**config.mk**
```make
export PLATFORM = asap7
export DESIGN_NAME = spm_seq_ctrl
export DESIGN_NICKNAME = d
export VERILOG_FILES = /design/src/rtl/spm_seq_ctrl.sv
export SDC_FILE = /design/constraint.sdc
export NUM_CORES = 1
export LEC_CHECK = 0
export ABC_AREA = 0
export BUFFER_PORTS_ARGS = -buffer_cell BUFx3_ASAP7_75t_R
export CORE_MARGIN = 3
export CORE_UTILIZATION = 62
export CORNER = WC
export DETAILED_ROUTE_END_ITERATION = 8
export GPL_TIMING_DRIVEN = 0
export PLACE_DENSITY_LB_ADDON = 0.25
export RECOVER_POWER = 25
export SYNTH_ARGS = -nofsm -noshare
export SYNTH_HDL_FRONTEND = slang
export SYNTH_SLANG_ARGS = --single-unit
```
**constraint.sdc**
```tcl
# times in ps, capacitances in fF
create_clock -name clk -period 570 [get_ports clk]
set_input_delay 171 -clock clk [delete_from_list [all_inputs] [get_ports clk]]
set_output_delay 171 -clock clk [all_outputs]
set_load 2 [all_outputs]
```
**src/rtl/spm_seq_ctrl.sv**
```systemverilog
// spm_seq_ctrl: sequencer for one serial-parallel multiply on a single spm.
// Takes operands over a valid/ready handshake. It clears the spm, then shifts
// the multiplier into spm_y LSB-first. It gathers the serial spm_p stream into
// a 2*size-bit product and returns that product over a valid/ready handshake.
// Build option: define SPM_SEQ_CTRL_SIGNED_EN for two's complement operands
// (the multiplier is sign-extended while it shifts out). Leave it undefined
// for an unsigned product.
module spm_seq_ctrl #(
    parameter int size  = 32,
    parameter int P_LAT = 1
) (
    input  logic                clk,
    input  logic                rst,
    input  logic                in_valid,
    output logic                in_ready,
    input  logic [size-1:0]     a,
    input  logic [size-1:0]     b,
    output logic                out_valid,
    input  logic                out_ready,
    output logic [2*size-1:0]   prod,
    output logic                busy,
    output logic                spm_rst,
    output logic [size-1:0]     spm_x,
    output logic                spm_y,
    input  logic                spm_p
);

    localparam int RUN_LEN = 2 * size + P_LAT;
    localparam int CW      = $clog2(RUN_LEN + 1);

    // First and last RUN cycles that capture a product bit, plus the extra
    // cycle in which the completed accumulator is copied into prod.
    localparam logic [CW-1:0] CAP_FIRST = CW'(P_LAT);
    localparam logic [CW-1:0] CAP_LAST  = CW'(RUN_LEN - 1);
    localparam logic [CW-1:0] RUN_END   = CW'(RUN_LEN);

    typedef enum logic [1:0] {
        IDLE,
        CLR,
        RUN,
        DONE
    } state_t;

    state_t            state;
    logic [CW-1:0]     cnt;
    logic [size-1:0]   sreg;
    logic [2*size-1:0] acc;
    logic              fill_bit;

`ifdef SPM_SEQ_CTRL_SIGNED_EN
    // An arithmetic shift keeps replicating b[size-1], which is the sign
    // latched at accept, so y is sign-extended for the upper size cycles.
    assign fill_bit = sreg[size-1];
`else
    assign fill_bit = 1'b0;
`endif

    // Handshake/sequencing FSM with registered outputs and datapath.
    always_ff @(posedge clk or negedge rst) begin
        if (!rst) begin
            // NOTE: sequential state uses non-blocking assignments only, so every
            // register here samples pre-edge values regardless of statement order.
            state     <= IDLE;
            in_ready  <= 1'b1;
            out_valid <= 1'b0;
            prod      <= '0;
            busy      <= 1'b0;
            spm_rst   <= 1'b0;
            spm_x     <= '0;
            spm_y     <= 1'b0;
            cnt       <= '0;
            sreg      <= '0;
            acc       <= '0;
        end else begin
            case (state)
                IDLE: begin
                    spm_rst  <= 1'b1;
                    in_ready <= 1'b1;
                    if (in_valid && in_ready) begin
                        spm_x    <= a;
                        sreg     <= b;
                        spm_y    <= 1'b0;
                        spm_rst  <= 1'b0;
                        in_ready <= 1'b0;
                        busy     <= 1'b1;
                        state    <= CLR;
                    end
                end

                CLR: begin
                    // spm has been held in clear for this cycle; present b[0] next.
                    spm_rst <= 1'b1;
                    cnt     <= '0;
                    spm_y   <= sreg[0];
                    sreg    <= {fill_bit, sreg[size-1:1]};
                    state   <= RUN;
                end

                RUN: begin
                    spm_y <= sreg[0];
                    sreg  <= {fill_bit, sreg[size-1:1]};
                    if (cnt >= CAP_FIRST && cnt <= CAP_LAST) begin
                        acc <= {spm_p, acc[2*size-1:1]};
                    end
                    if (cnt == RUN_END) begin
                        // acc is complete: publish it and stop driving y.
                        prod      <= acc;
                        out_valid <= 1'b1;
                        spm_y     <= 1'b0;
                        state     <= DONE;
                    end else begin
                        cnt <= cnt + 1'b1;
                    end
                end

                DONE: begin
                    if (out_ready) begin
                        out_valid <= 1'b0;
                        busy      <= 1'b0;
                        in_ready  <= 1'b1;
                        state     <= IDLE;
                    end
                end

                default: state <= IDLE;
            endcase
        end
    end

endmodule

```
**asap7_excerpts/config.mk**
```make
# Some lines of asap7/config.mk
# A value set with ?= is a default, which the design's own settings replace.
export DONT_USE_CELLS          = *x1p*_ASAP7* *xp*_ASAP7*
export DONT_USE_CELLS          += SDF* ICG*
export PLACE_DENSITY ?= 0.60
export MIN_ROUTING_LAYER       ?= M2
export MIN_CLK_ROUTING_LAYER   ?= M4
export MAX_ROUTING_LAYER       ?= M7
```
**asap7_excerpts/tech.lef**
```lef
# Some lines of asap7/lef/asap7_tech_1x_201209.lef
LAYER M1
  TYPE ROUTING ;
  DIRECTION VERTICAL ;
  PITCH 0.036 ;
  WIDTH 0.018 ;
END M1
LAYER M2
  TYPE ROUTING ;
  DIRECTION HORIZONTAL ;
  WIDTH 0.018 ;
  PITCH 0.045 0.036 ;
END M2
LAYER M3
  TYPE ROUTING ;
  DIRECTION VERTICAL ;
  PITCH 0.036 ;
  WIDTH 0.018 ;
END M3
LAYER M4
  TYPE ROUTING ;
  DIRECTION HORIZONTAL ;
  PITCH 0.048 ;
  WIDTH 0.024 ;
END M4
LAYER M5
  TYPE ROUTING ;
  DIRECTION VERTICAL ;
  PITCH 0.048 ;
  WIDTH 0.024 ;
END M5
LAYER M6
  TYPE ROUTING ;
  DIRECTION HORIZONTAL ;
  PITCH 0.064 ;
  WIDTH 0.032 ;
END M6
LAYER M7
  TYPE ROUTING ;
  DIRECTION VERTICAL ;
  PITCH 0.064 ;
  WIDTH 0.032 ;
  TYPE ROUTING ;
  DIRECTION VERTICAL ;
END M7
# Some lines of asap7/lef/asap7sc7p5t_28_R_1x_220121a.lef
SITE asap7sc7p5t
  CLASS CORE ;
  SIZE 0.054 BY 0.270 ;
END asap7sc7p5t
```
**asap7_excerpts/setRC.tcl**
```tcl
# Some lines of asap7/setRC.tcl
# kohm/um and fF/um, for estimates until the routed wires are extracted.
set_layer_rc -layer M2 -resistance 4.62311E-02 -capacitance 1.84542E-01
set_layer_rc -layer M3 -resistance 3.63251E-02 -capacitance 1.53955E-01
set_layer_rc -layer M4 -resistance 2.03083E-02 -capacitance 1.89434E-01
set_layer_rc -layer M5 -resistance 1.93005E-02 -capacitance 1.71593E-01
set_layer_rc -layer M6 -resistance 1.18619E-02 -capacitance 1.76146E-01
set_layer_rc -layer M7 -resistance 1.25311E-02 -capacitance 1.47030E-01
set_wire_rc -signal -resistance 3.23151E-02 -capacitance 1.73323E-01
set_wire_rc -clock -resistance 5.13971E-02 -capacitance 1.44549E-01
```
**asap7_excerpts/cells.lib**
```liberty
/* Parts of the Liberty data used for synthesis and timing (excerpt, values as in the source). It
   holds, for a selection of cell families, the type with the most total area after synthesis of run
   1. It also covers part of the worst setup path after synthesis of run 1. Delay tables are given
   for some arcs of that path, cut to the rows and columns near its slews and loads. Where several
   tables fit an arc's edges, the slowest sets its delay; tables that set no delay on this path are
   left out. Units and nominal conditions, the same in each file, are given once. Everything else is
   left out. */
/* asap7/lib/NLDM/asap7sc7p5t_AO_RVT_SS_nldm_211120.lib.gz */
library (asap7sc7p5t_AO_RVT_SS_nldm_211120) {
  delay_model : table_lookup;
  capacitive_load_unit (1,ff);
  leakage_power_unit : "1pW";
  time_unit : "1ps";
  voltage_unit : "1V";
  nom_temperature : 100;
  nom_voltage : 0.63;
  operating_conditions (PVT_0P63V_100C) {
    process : 1;
    temperature : 100;
    voltage : 0.63;
  }
  cell (AOI21x1_ASAP7_75t_R) {
    area : 0.11664;
    leakage_power () {
      value : 1808.77;
    }
    pin (Y) {
      direction : output;
      function : "(!A1 * !B) + (!A2 * !B)";
    }
    pin (A1) {
      direction : input;
      capacitance : 1.02945;
    }
    pin (A2) {
      direction : input;
      capacitance : 0.885352;
    }
    pin (B) {
      direction : input;
      capacitance : 1.06635;
    }
  }
}
/* asap7/lib/NLDM/asap7sc7p5t_INVBUF_RVT_SS_nldm_220122.lib.gz */
library (asap7sc7p5t_INVBUF_RVT_SS_nldm_211120) {
  lu_table_template (delay_template_7x7_x1) {
    variable_1 : input_net_transition;
    variable_2 : total_output_net_capacitance;
  }
  cell (BUFx3_ASAP7_75t_R) {
    area : 0.08748;
    pin (Y) {
      direction : output;
      function : "A";
      timing () {
        related_pin : "A";
        timing_sense : positive_unate;
        timing_type : combinational;
        cell_fall (delay_template_7x7_x1) {
          index_1 ("10, 20, 40, 80");
          index_2 ("2.88, 5.76, 11.52, 23.04");
          values ( \
            "29.8185, 35.4588, 45.4512, 64.3912", \
            "33.4763, 39.1304, 49.1311, 68.0859", \
            "40.4033, 46.0787, 56.0753, 74.8951", \
            "51.3206, 57.2445, 67.4644, 86.3942" \
          );
        }
      }
    }
    pin (A) {
      direction : input;
      capacitance : 0.587707;
    }
  }
  cell (INVx2_ASAP7_75t_R) {
    area : 0.05832;
    pin (Y) {
      direction : output;
      function : "!A";
      timing () {
        related_pin : "A";
        timing_sense : negative_unate;
        timing_type : combinational;
        cell_rise (delay_template_7x7_x1) {
          index_1 ("20, 40, 80, 160");
          index_2 ("5.76, 11.52, 23.04");
          values ( \
            "28.6687, 47.0249, 83.9176", \
            "36.1645, 54.5015, 91.3986", \
            "49.1032, 69.9361, 106.631", \
            "65.9546, 95.3076, 137.415" \
          );
        }
      }
    }
    pin (A) {
      direction : input;
      capacitance : 1.10936;
    }
  }
}
/* asap7/lib/NLDM/asap7sc7p5t_OA_RVT_SS_nldm_211120.lib.gz */
library (asap7sc7p5t_OA_RVT_SS_nldm_211120) {
  lu_table_template (delay_template_7x7_x1) {
    variable_1 : input_net_transition;
    variable_2 : total_output_net_capacitance;
  }
  cell (OA211x2_ASAP7_75t_R) {
    area : 0.11664;
    leakage_power () {
      value : 2244.72;
    }
    pin (Y) {
      direction : output;
      function : "(A1 * B * C) + (A2 * B * C)";
    }
    pin (A1) {
      direction : input;
      capacitance : 0.452518;
    }
    pin (A2) {
      direction : input;
      capacitance : 0.481403;
    }
    pin (B) {
      direction : input;
      capacitance : 0.364942;
    }
    pin (C) {
      direction : input;
      capacitance : 0.375156;
    }
  }
  cell (OAI21x1_ASAP7_75t_R) {
    area : 0.11664;
    pin (Y) {
      direction : output;
      function : "(!A1 * !A2) + (!B)";
      timing () {
        related_pin : "B";
        timing_sense : negative_unate;
        timing_type : combinational;
        when : "(!A1 * A2)";
        cell_fall (delay_template_7x7_x1) {
          index_1 ("10, 20");
          index_2 ("0.72, 1.44, 2.88");
          values ( \
            "12.956, 16.2643, 22.6897", \
            "16.2831, 19.6217, 26.0018" \
          );
        }
      }
    }
    pin (A1) {
      direction : input;
      capacitance : 1.02824;
    }
    pin (A2) {
      direction : input;
      capacitance : 0.874367;
    }
    pin (B) {
      direction : input;
      capacitance : 1.16756;
    }
  }
}
/* asap7/lib/NLDM/asap7sc7p5t_SEQ_RVT_SS_nldm_220123.lib */
library (asap7sc7p5t_SEQ_RVT_SS_nldm_220123) {
  lu_table_template (delay_template_7x7) {
    variable_1 : input_net_transition;
    variable_2 : total_output_net_capacitance;
  }
  cell (DFFASRHQNx1_ASAP7_75t_R) {
    area : 0.37908;
    leakage_power () {
      value : 4004.39;
    }
    pin (QN) {
      direction : output;
      function : "IQN";
      timing () {
        related_pin : "CLK";
        timing_sense : non_unate;
        timing_type : rising_edge;
        cell_fall (delay_template_7x7) {
          index_1 ("5, 10, 20");
          index_2 ("2.88, 5.76");
          values ( \
            "103.894, 124.444", \
            "105.75, 126.286", \
            "109.433, 129.978" \
          );
        }
      }
    }
    pin (CLK) {
      direction : input;
      capacitance : 0.433982;
    }
    pin (D) {
      direction : input;
      capacitance : 0.527811;
    }
    pin (RESETN) {
      direction : input;
      capacitance : 0.704025;
    }
    pin (SETN) {
      direction : input;
      capacitance : 1.02641;
    }
    ff (IQN,IQNN) {
      clear : "!SETN";
      clocked_on : "CLK";
      next_state : "!D";
      preset : "!RESETN";
    }
  }
}
/* asap7/lib/NLDM/asap7sc7p5t_SIMPLE_RVT_SS_nldm_211120.lib.gz */
library (asap7sc7p5t_SIMPLE_RVT_SS_nldm_211120) {
  lu_table_template (delay_template_7x7_x1) {
    variable_1 : input_net_transition;
    variable_2 : total_output_net_capacitance;
  }
  cell (AND2x4_ASAP7_75t_R) {
    area : 0.1458;
    pin (Y) {
      direction : output;
      function : "(A * B)";
      timing () {
        related_pin : "A";
        timing_sense : positive_unate;
        timing_type : combinational;
        cell_rise (delay_template_7x7_x1) {
          index_1 ("40, 80, 160");
          index_2 ("2.88, 5.76");
          values ( \
            "36.2145, 41.8296", \
            "43.5079, 49.3034", \
            "53.7755, 59.8472" \
          );
        }
      }
    }
    pin (A) {
      direction : input;
      capacitance : 0.952813;
    }
    pin (B) {
      direction : input;
      capacitance : 0.914873;
    }
  }
  cell (AND3x1_ASAP7_75t_R) {
    area : 0.08748;
    leakage_power () {
      value : 1507.8;
    }
    pin (Y) {
      direction : output;
      function : "(A * B * C)";
    }
    pin (A) {
      direction : input;
      capacitance : 0.548668;
    }
    pin (B) {
      direction : input;
      capacitance : 0.511133;
    }
    pin (C) {
      direction : input;
      capacitance : 0.510343;
    }
  }
}
```
# Use of the excerpt's cells after synthesis of run 1
[synth_cell_usage]
columns = ["cell", "count", "area_um2"]
rows = [
  ["DFFASRHQNx1", 206, 78.090],
  ["AOI21x1", 160, 18.662],
  ["OA211x2", 99, 11.547],
  ["AND3x1", 65, 5.686],
  ["BUFx3", 14, 1.225],
  ["OAI21x1", 5, 0.583],
  ["AND2x4", 1, 0.146],
  ["INVx2", 1, 0.058],
  ["types not in the excerpt (24)", 347, 26.346],
  ["all cells", 898, 142.345],
]

# Slew, load and delay along the worst setup path after synthesis of run 1
# No wires, ideal clock.
[synth_launch]
path_type = "register -> register"
launch_clock_arrival_ps = 0.0
[synth_path_arcs]
columns = ["cell", "arc", "edges", "in_slew_ps", "fanout", "load_fF", "cell_delay_ps"]
rows = [
  ["DFFASRHQNx1", "CLK to QN", "rise to fall", 0.0, 4, 4.51, 113.7],
  ["INVx2", "A to Y", "fall to rise", 75.3, 10, 6.80, 51.3],
  ["AND2x4", "A to Y", "rise to rise", 64.4, 6, 4.07, 43.0],
  ["BUFx6f", "A to Y", "rise to rise", 23.4, 10, 5.73, 30.9],
  ["OAI21x1", "B to Y", "rise to fall", 19.9, 1, 0.59, 15.7],
  ["BUFx3", "A to Y", "fall to fall", 16.7, 10, 6.70, 39.6],
  ["BUFx3", "A to Y", "fall to fall", 29.4, 10, 8.83, 47.7],
  ["AOI21x1", "A2 to Y", "fall to rise", 36.3, 1, 0.53, 20.6],
]
[synth_capture]
t_arrival_ps = 362.5
t_required_ps = 532.7
path_slack_ps = 170.2

==> impl_metrics.toml, run 1 <==
[global_route]
first_global_vias = 9268
largest_net_degree_at_the_start_of_global_routing = 90
groute.usage.overall = 0.0789
global_route.overflow_total = 0
grt_first_pass_wirelength_um = 4760

[job]
cap_violations = 0

[sta]
grt_setup_unrepaired = "no"
setup_violations = 0
timing.hold.ws_ps = 56.8
final.period_utilization = 0.850
timing.slew.headroom = 0.377
finalWorstSetupSlack_ps = 85.8
transition_time_at_the_pin_with_the_least_slew_margin_ps = 199
timing_max_transition_violations_final = 0
post-route-min-period_ps = 484
final-hold-violation-count = 0
skew_ps = 9.74
max_freq_mhz = 2070

[power]
p_per_area_nw_per_um2 = 2910
leakage_nw = 2300
maximum_vdd_drop_v = 0.00168

[critical_path]
critPathCaptureType = "primary output"
arrival_ps = 313
crit_path_max_fanout = 4
crit_path_start_kind = "register"
setup.reg_to_reg.worst_slack_ps = 123
path_class = "reg -> out"
worstRegToRegCells = 7
critical_path_required_ps = 399
critical_path.reg2reg.startpoint = "state[1]"
regToRegEndpoint = "acc[28]"

[clock_network]
cts_hold_repair.buffers = 0
cts.reportedPaths.clkPinSlew_ps = 23
number_of_buffers_created_by_cts = 25
cts_sinks = 206
cts-root-buf = "BUFx4_ASAP7_75t_R"
tritoncts = "built"
clock_insertion_delay_at_the_later_pin_of_the_skew_report_ps = 137
resized_gates_after_cts = 0
max-clock-path-buffers = 3
htree_num_levels = 1
post-cts-setup-buffer-count = 0

[yosys]
postSynthCellCount = 898
synth.ff_latch_count = 206
synth.lib_cells_used.distinct = 32
mappedNetlistArea_sq_um = 142
synthesis.area_per_instance_sq_um = 0.159
portion_of_the_post_synthesis_area_used_by_sequential_elements = 0.549
synth_warnings = 1

[floorplanning]
dieArea_sq_um = 447
fp.dieH_um = 21.2
die_w_um = 21.2
placeable_core_region_sq_um = 225
std_cell_rows = 55
floorplan.initialDensity = 0.634
top_level_ports = 170

[final_layout]
multiInputGateArea_sq_um = 52.2
non_filler_cells_final = 1426
nets = 1370
final_core_utilization = 0.785
layout.filler_cells = 1112
n_antenna_cell = 0
p_r_area_growth_vs_syn_pct = 23.9
drive_above_1_share = 0.334
final_design_area_no_fill_sq_um = 176
seqCellArea_sq_um = 78.1

[worst_hold_path]
min_delay_worst_endpoint = "sreg[31]"
hold_path.class = "in -> reg"
hold_start = "b[31]"
min_delay_path_depth = 3

[placement]
detailedPlace.worstSlack_ps = 125
cell_area_placed_sq_um = 170
buffer_ports.inserted = 169
dp_cells = 1384
gp_routability_congestion = 0.547
sum_of_net_half_perimeters_after_detailed_placement_um = 2300

[route]
routedWlPerCell_um = 2.07
via_count = 9752
postRouteWirelength_um = 2950
detail_route.iter0.violations = 318
ant_nets = 0
first_pass_iters = 4
drt_drc_violations_left = 0
routed_via_density = 6.84

[run_status]
run_status = "completed"
-- routing by layer --
layer / up-vias / routed length [um] / global-route usage / share of wire
M7: - / 0 / 0 / 0
M1: 3648 / - / - / -
M4: 129 / 497 / 0.0512 / 0.17
M2: 5325 / 884 / 0.156 / 0.30
M5: 0 / 149 / 0.0239 / 0.051
M3: 650 / 1420 / 0.156 / 0.48
M6: 0 / 0 / 0 / 0
-- sequential cells by signal, indices dropped and copies added (netlist names) --
register	cells
in_ready	1
cnt	7
spm_y	1
acc	64
sreg	32
spm_x	32
prod	64
spm_rst	1
busy	1
out_valid	1
state	2
-- synth_stat cells --
cell	number	area, sq um
DFFASRHQNx1_ASAP7_75t_R	206	78.1
OR4x2_ASAP7_75t_R	1	0.117
MAJx2_ASAP7_75t_R	1	0.131
AND4x1_ASAP7_75t_R	2	0.204
XNOR2x2_ASAP7_75t_R	1	0.160
INVx1_ASAP7_75t_R	112	4.90
OAI21x1_ASAP7_75t_R	5	0.583
AND2x2_ASAP7_75t_R	37	3.24
NAND2x2_ASAP7_75t_R	1	0.146
OR4x1_ASAP7_75t_R	2	0.204
INVx2_ASAP7_75t_R	1	0.0583
AOI211x1_ASAP7_75t_R	3	0.525
AND5x1_ASAP7_75t_R	1	0.117
OAI22x1_ASAP7_75t_R	1	0.146
TIEHIx1_ASAP7_75t_R	1	0.0437
AOI21x1_ASAP7_75t_R	160	18.7
OR3x1_ASAP7_75t_R	4	0.350
OA21x2_ASAP7_75t_R	3	0.306
AND2x4_ASAP7_75t_R	1	0.146
NOR2x1_ASAP7_75t_R	34	2.97
AO21x2_ASAP7_75t_R	1	0.102
BUFx4f_ASAP7_75t_R	7	0.816
BUFx3_ASAP7_75t_R	14	1.22
AO21x1_ASAP7_75t_R	68	5.95
OA211x2_ASAP7_75t_R	99	11.5
AND3x1_ASAP7_75t_R	65	5.69
AO221x1_ASAP7_75t_R	1	0.146
AO32x1_ASAP7_75t_R	2	0.233
BUFx6f_ASAP7_75t_R	10	1.46
BUFx2_ASAP7_75t_R	49	3.57
XOR2x2_ASAP7_75t_R	1	0.160
NAND2x1_ASAP7_75t_R	4	0.350
-- kinds of logic after synthesis --
| kind of cell | share of synthesized area |
|---|---|
| AO/OA/AOI/OAI | 0.268 |
| XOR/XNOR | 0.00225 |
| adder cells (fa/ha/maj) | 0.000922 |
| buffers and inverters | 0.0845 |
| flip-flops | 0.549 |
| other | 0.000307 |
| AND/OR/NAND/NOR | 0.0951 |
-- per-stage QoR --
step                total power, mW  TNS, ps
CTS                           0.514        0
global placement              0.249    -3048
global route                  0.528        0
detailed placement            0.251        0
floorplan                     0.233        0
finish                        0.512        0
-- power breakdown --
part | switching, mW | internal (mW) | leakage, nW
clock | 0.111 | 0.155 | 111
sequential | 0.00398 | 0.207 | 411
combinational | 0.0191 | 0.0138 | 1780
-- worst max-delay path: stages (launching register included) --
cell and delay [ps]:
DFFASRHQNx1_ASAP7_75t_R 111, INVx1_ASAP7_75t_R 30, BUFx3_ASAP7_75t_R 35
-- layout by cell type, fill, tap and decap left out, drive strengths merged, types with 2 or more instances in the layout --
cell type,instances
OR4,3
DFFASRHQN,206
AOI21,160
AND2,38
OA211,99
AO32,2
AND4,2
OAI21,5
NAND2,5
AOI211,3
TIEHI,206
OR3,4
AO21,69
OA21,3
NOR2,34
INV,113
BUF,293
AND3,65
-- cell type report --
cell class                      count  area share
Sequential cell                   206       0.443
Multi-Input combinational cell    498       0.296
Timing Repair Buffer              171      0.0887
Tie cell                          206      0.0511
Buffer                             80      0.0401
Clock buffer                       42      0.0348
Inverter                          113      0.0281
Tap cell                          110      0.0182
-- how the worst max path moves through the flow --
stage | cells after the start | slack, ps | from | endpoint
2_1_floorplan | 7 | 170 | state[1] | acc[10]
5_1_grt | 2 | 68 | in_ready | in_ready
4_1_cts | 2 | 80 | in_ready | in_ready
3_5_place_dp | 7 | 125 | in_valid | sreg[21]
6_report | 2 | 86 | in_ready | in_ready
3_3_place_gp | 1 | -151 | rst | in_ready
(Power assumes the default switching activity.)
==> run 2, diff against run 1 <==
CORE_UTILIZATION = 58   (was 62)
clock period = 471 ps   (was 570 ps; I/O delays follow)
==> run 2 against run 1 <==
  * The flow now finishes with violations (slew limit)
  * First-iteration DRC count shrank 11%
  * Routed wire length increased by 2.1%
  * Non-clock buffer count increased by 3
==> impl_metrics.toml, run 2 (synthesis results as in run 1) <==
[worst_hold_path]
hold_path.class = "in -> async"

[sta]
timing.slew.headroom = -0.448
transition_time_at_the_pin_with_the_least_slew_margin_ps = 463
setup_violations = 0
finalWorstSetupSlack_ps = 13.9
max_freq_mhz = 2190
post-route-min-period_ps = 457
final-hold-violation-count = 0
timing.hold.ws_ps = 14.1
skew_ps = 10.4
grt_setup_unrepaired = "no"
final.period_utilization = 0.971
fin_setup_tns_ps = 0
timing_max_transition_violations_final = 127

[floorplanning]
top_level_ports = 170
fp.dieH_um = 21.7
placeable_core_region_sq_um = 240
die_w_um = 21.7
std_cell_rows = 57
floorplan.initialDensity = 0.593
dieArea_sq_um = 469

[clock_network]
number_of_buffers_created_by_cts = 25
cts_sinks = 206
clock_insertion_delay_at_the_later_pin_of_the_skew_report_ps = 141
max-clock-path-buffers = 3
tritoncts = "built"
htree_num_levels = 1
resized_gates_after_cts = 0
cts-root-buf = "BUFx4_ASAP7_75t_R"
cts.reportedPaths.clkPinSlew_ps = 24

[route]
postRouteWirelength_um = 3010
ant_nets = 0
via_count = 9749
drt_drc_violations_left = 0
m3_length_um = 1390
routedWlPerCell_um = 2.10
first_pass_iters = 4
drt-m2-wl_um = 970
detail_route.iter0.violations = 282
routed_via_density = 6.78
m4_wirelength_um = 498

[global_route]
largest_net_degree_at_the_start_of_global_routing = 82
global_route.overflow_total = 0
groute.usage.overall = 0.0752
first_global_vias = 9094
grt_first_pass_wirelength_um = 4770

[critical_path]
crit_path_max_fanout = 10
critical_path.cell_chain = "INVx2 > AND2x4 > BUFx6f > OAI21x1 > BUFx3 > BUFx3 > AOI21x1"
path_class = "reg -> reg"
crit_path_start_kind = "register"
critPathCaptureType = "register"
critical-path-slowest-cell = "DFFASRHQNx1_ASAP7_75t_R"
critical_path_required_ps = 573
worstSetupStartpoint = "state[1]"
cell_seen_most_often_among_critical_path_stages = "BUFx3_ASAP7_75t_R"
cpPeakStageDelay_ps = 128
critical_path.reg2reg.startpoint = "state[1]"
arrival_ps = 560

[run_status]
failed_checks = "slew limit"
run_status = "finished with violations"

[final_layout]
layout.filler_cells = 1230
nets = 1373
registers_with_the_most_flip_flops = "acc (64), prod (64)"
multiInputGateArea_sq_um = 52.2
p_r_area_growth_vs_syn_pct = 24.5
non_filler_cells_final = 1437
mostFrequentLayoutCells = "DFFASRHQNx1_ASAP7_75t_R (206), TIEHIx1_ASAP7_75t_R (206), BUFx3_ASAP7_75t_R (182), AOI21x1_ASAP7_75t_R (160), INVx1_ASAP7_75t_R (112)"
final_design_area_no_fill_sq_um = 177
n_antenna_cell = 0
seqCellArea_sq_um = 78.1
final_core_utilization = 0.738
drive_above_1_share = 0.338

[placement]
detailedPlace.worstSlack_ps = 28.3
dp_cells = 1389
cell_area_placed_sq_um = 171
buffer_ports.inserted = 169
sum_of_net_half_perimeters_after_detailed_placement_um = 2310
gp_routability_congestion = 0.532

[power]
total_power_uw = 656
p_per_area_nw_per_um2 = 3700
leakage_nw = 2310
maximum_vdd_drop_v = 0.00289

[job]
cap_violations = 0
==> run 2: worst paths after layout <==
check,end,slack [ps],depth (start not counted)
max in group asynchronous,in_ready,89,4
hold reg to reg,spm_y,81,1
min in group clk,sreg[31],22,3
setup / recovery,acc[45],14,7
setup reg to reg,acc[45],14,7
hold / removal,prod[41],14,2
==> run 2: metal layers <==
metal | track usage | part of all wire
M2 | 0.154 | 0.32
M3 | 0.144 | 0.46
M4 | 0.0504 | 0.17
M5 | 0.0225 | 0.050
M6 | 0 | 0
M7 | 0 | 0
==> run 2: cell type report <==
cell class | instances | share of cell area
repair buffers | 174 | 0.0874
tie cells | 206 | 0.0508
multi-input cells | 498 | 0.294
well taps | 114 | 0.0188
flip-flops and latches | 206 | 0.441
inverters | 113 | 0.0280
plain buffers | 80 | 0.0399
clock buffers | 45 | 0.0397
clock inverters | 1 | 0.000411
==> run 2: worst max-delay path, delay by kind of cell, from the launching register on <==
family	cells	cell delay, ps
AO/OA/AOI/OAI	2	43
flip-flops	1	128
buffers and inverters	4	193
AND/OR/NAND/NOR	1	49
==> run 2: repair_timing <==
action,in CTS,in global routing
setup endpoints to repair,0,1
endpoints found under the hold margin,2,0
hold buffers,1,0
setup buffers,0,1
==> run 2: power by group <==
part / switching [mW] / leakage [nW] / internal [mW]
Sequential: 0.00479 / 411 / 0.251
Clock: 0.139 / 131 / 0.220
Combinational: 0.0230 / 1770 / 0.0160
Total: 0.167 / 2310 / 0.487
==> run 3, diff against run 2 <==
CORE_MARGIN = 0.75   (was 3)
==> run 3 against run 2 <==
  * The run still ends with slew limit unresolved
  * Cell area decreased by 0.12%
  * Critical path type is now in -> async
  * Core utilization down 0.085 points
  * Global-route usage up 2.8 points
  * Setup slack got worse by 7.6 ps
  * Register-to-register slack better by 8 ps
  * Worst hold slack better by 6.7 ps
  * First-iteration DRC count down 1.1%
  * Count of clock-buffer cells in the layout is 3 lower
  * Non-clock buffer count shrank 1
==> impl_metrics.toml, run 3 (synthesis results as in run 1) <==
[critical_path]
crit_path_max_fanout = 91
crit_path_start_kind = "input pin"
cpPeakStageDelay_ps = 170
setup.reg_to_reg.worst_slack_ps = 21
critPathCaptureType = "async pin"
arrival_ps = 627
path_class = "in -> async"
critical_path.cell_chain = "BUFx2 > BUFx2 > BUFx24 > BUFx6f"
critical_path_required_ps = 634
cell_seen_most_often_among_critical_path_stages = "BUFx2_ASAP7_75t_R"
critical-path-slowest-cell = "BUFx2_ASAP7_75t_R"

[placement]
sum_of_net_half_perimeters_after_detailed_placement_um = 1820
buffer_ports.inserted = 169
gp_routability_congestion = 0.550
cell_area_placed_sq_um = 170

[final_layout]
n_antenna_cell = 0
layout.filler_cells = 1240
p_r_area_growth_vs_syn_pct = 24.4
drive_above_1_share = 0.336
nets = 1372
registers_with_the_most_flip_flops = "acc (64), prod (64)"
mostFrequentLayoutCells = "DFFASRHQNx1_ASAP7_75t_R (206), TIEHIx1_ASAP7_75t_R (206), BUFx3_ASAP7_75t_R (182), AOI21x1_ASAP7_75t_R (160), INVx1_ASAP7_75t_R (112)"
final_design_area_no_fill_sq_um = 177
final_core_utilization = 0.737

[clock_network]
tritoncts = "built"
cts.reportedPaths.clkPinSlew_ps = 23
resized_gates_after_cts = 0
cts-root-buf = "BUFx4_ASAP7_75t_R"
cts_sinks = 206
number_of_buffers_created_by_cts = 25
clock_insertion_delay_at_the_later_pin_of_the_skew_report_ps = 144
max-clock-path-buffers = 3
htree_num_levels = 1

[floorplanning]
die_w_um = 17.2
std_cell_rows = 57
placeable_core_region_sq_um = 240
floorplan.initialDensity = 0.593
top_level_ports = 170
fp.dieH_um = 17.2
dieArea_sq_um = 295

[sta]
timing.slew.headroom = -0.246
timing_max_transition_violations_final = 59
post-route-min-period_ps = 465
setup_violations = 0
final.period_utilization = 0.987
max_freq_mhz = 2150
fin_setup_tns_ps = 0
final-hold-violation-count = 0
skew_ps = 12.3
transition_time_at_the_pin_with_the_least_slew_margin_ps = 399

[power]
total_power_uw = 650
p_per_area_nw_per_um2 = 3670
leakage_nw = 2310
maximum_vdd_drop_v = 0.00241

[route]
routed_via_density = 6.78
postRouteWirelength_um = 2490
via_count = 9723
routedWlPerCell_um = 1.73
drt_drc_violations_left = 0
ant_nets = 0
detail_route.iter0.violations = 279
first_pass_iters = 4

[global_route]
largest_net_degree_at_the_start_of_global_routing = 92
grt_first_pass_wirelength_um = 4240
first_global_vias = 9298
groute.usage.overall = 0.103
global_route.overflow_total = 0

[run_status]
run_status = "finished with violations"
failed_checks = "slew limit"

[worst_hold_path]
hold_path.class = "in -> reg"

[job]
cap_violations = 0
-- run 3: where the power goes --
part           internal, mW  switching [mW]
sequential            0.251         0.00480
clock                 0.213           0.140
combinational        0.0162          0.0230
-- run 3: final timing paths --
path / startpoint / end / depth (start not counted)
worst max-delay path: rst / acc[24] / 4
min in group asynchronous: rst / sreg[17] / 2
worst max register to register: state[1] / acc[57] / 7
worst min-delay path: b[31] / sreg[31] / 3
max in group clk: in_ready / in_ready / 2
worst min register to register: prod[17] / prod[17] / 1
-- run 3: metal layers --
layer  wire [um]  vias to the layer above  track usage
M1             -                     3654            -
M2           877                     5326        0.242
M3          1210                      631        0.207
M4           313                      112       0.0372
M5            88                        0       0.0251
M6             0                        0            0
M7             0                        -            0
-- run 3: layout make-up --
class,count,area [sq um],area share
Sequential cell,206,78.1,0.441
Multi-Input combinational cell,498,52.2,0.295
Timing Repair Buffer,173,15.5,0.0875
Tie cell,206,9.01,0.0509
Buffer,80,7.07,0.0399
Clock buffer,42,6.71,0.0379
Inverter,113,4.96,0.0280
Tap cell,114,3.32,0.0188
Clock inverter,2,0.190,0.00107
-- run 3: timing repair --
item,4_1_cts,5_1_grt
setup buffers,0,1
hold endpoints to repair,3,0
hold buffers,1,0
setup endpoints to repair,0,1
-- run 3: critical path: cells and delay by family --
| kind | cells | cell delay [ps] |
|---|---|---|
| buffers and inverters | 4 | 399 |
-- run 3: metrics by stage --
step	instances	worst slack, ps	hold slack [ps]
floorplan	1103	71.2	79.3
global placement	1386	-205	82.7
detailed placement	1388	28.6	83.8
CTS	1433	8.71	17.4
global route	1434	-0.743	13.1
finish	1434	6.26	20.8
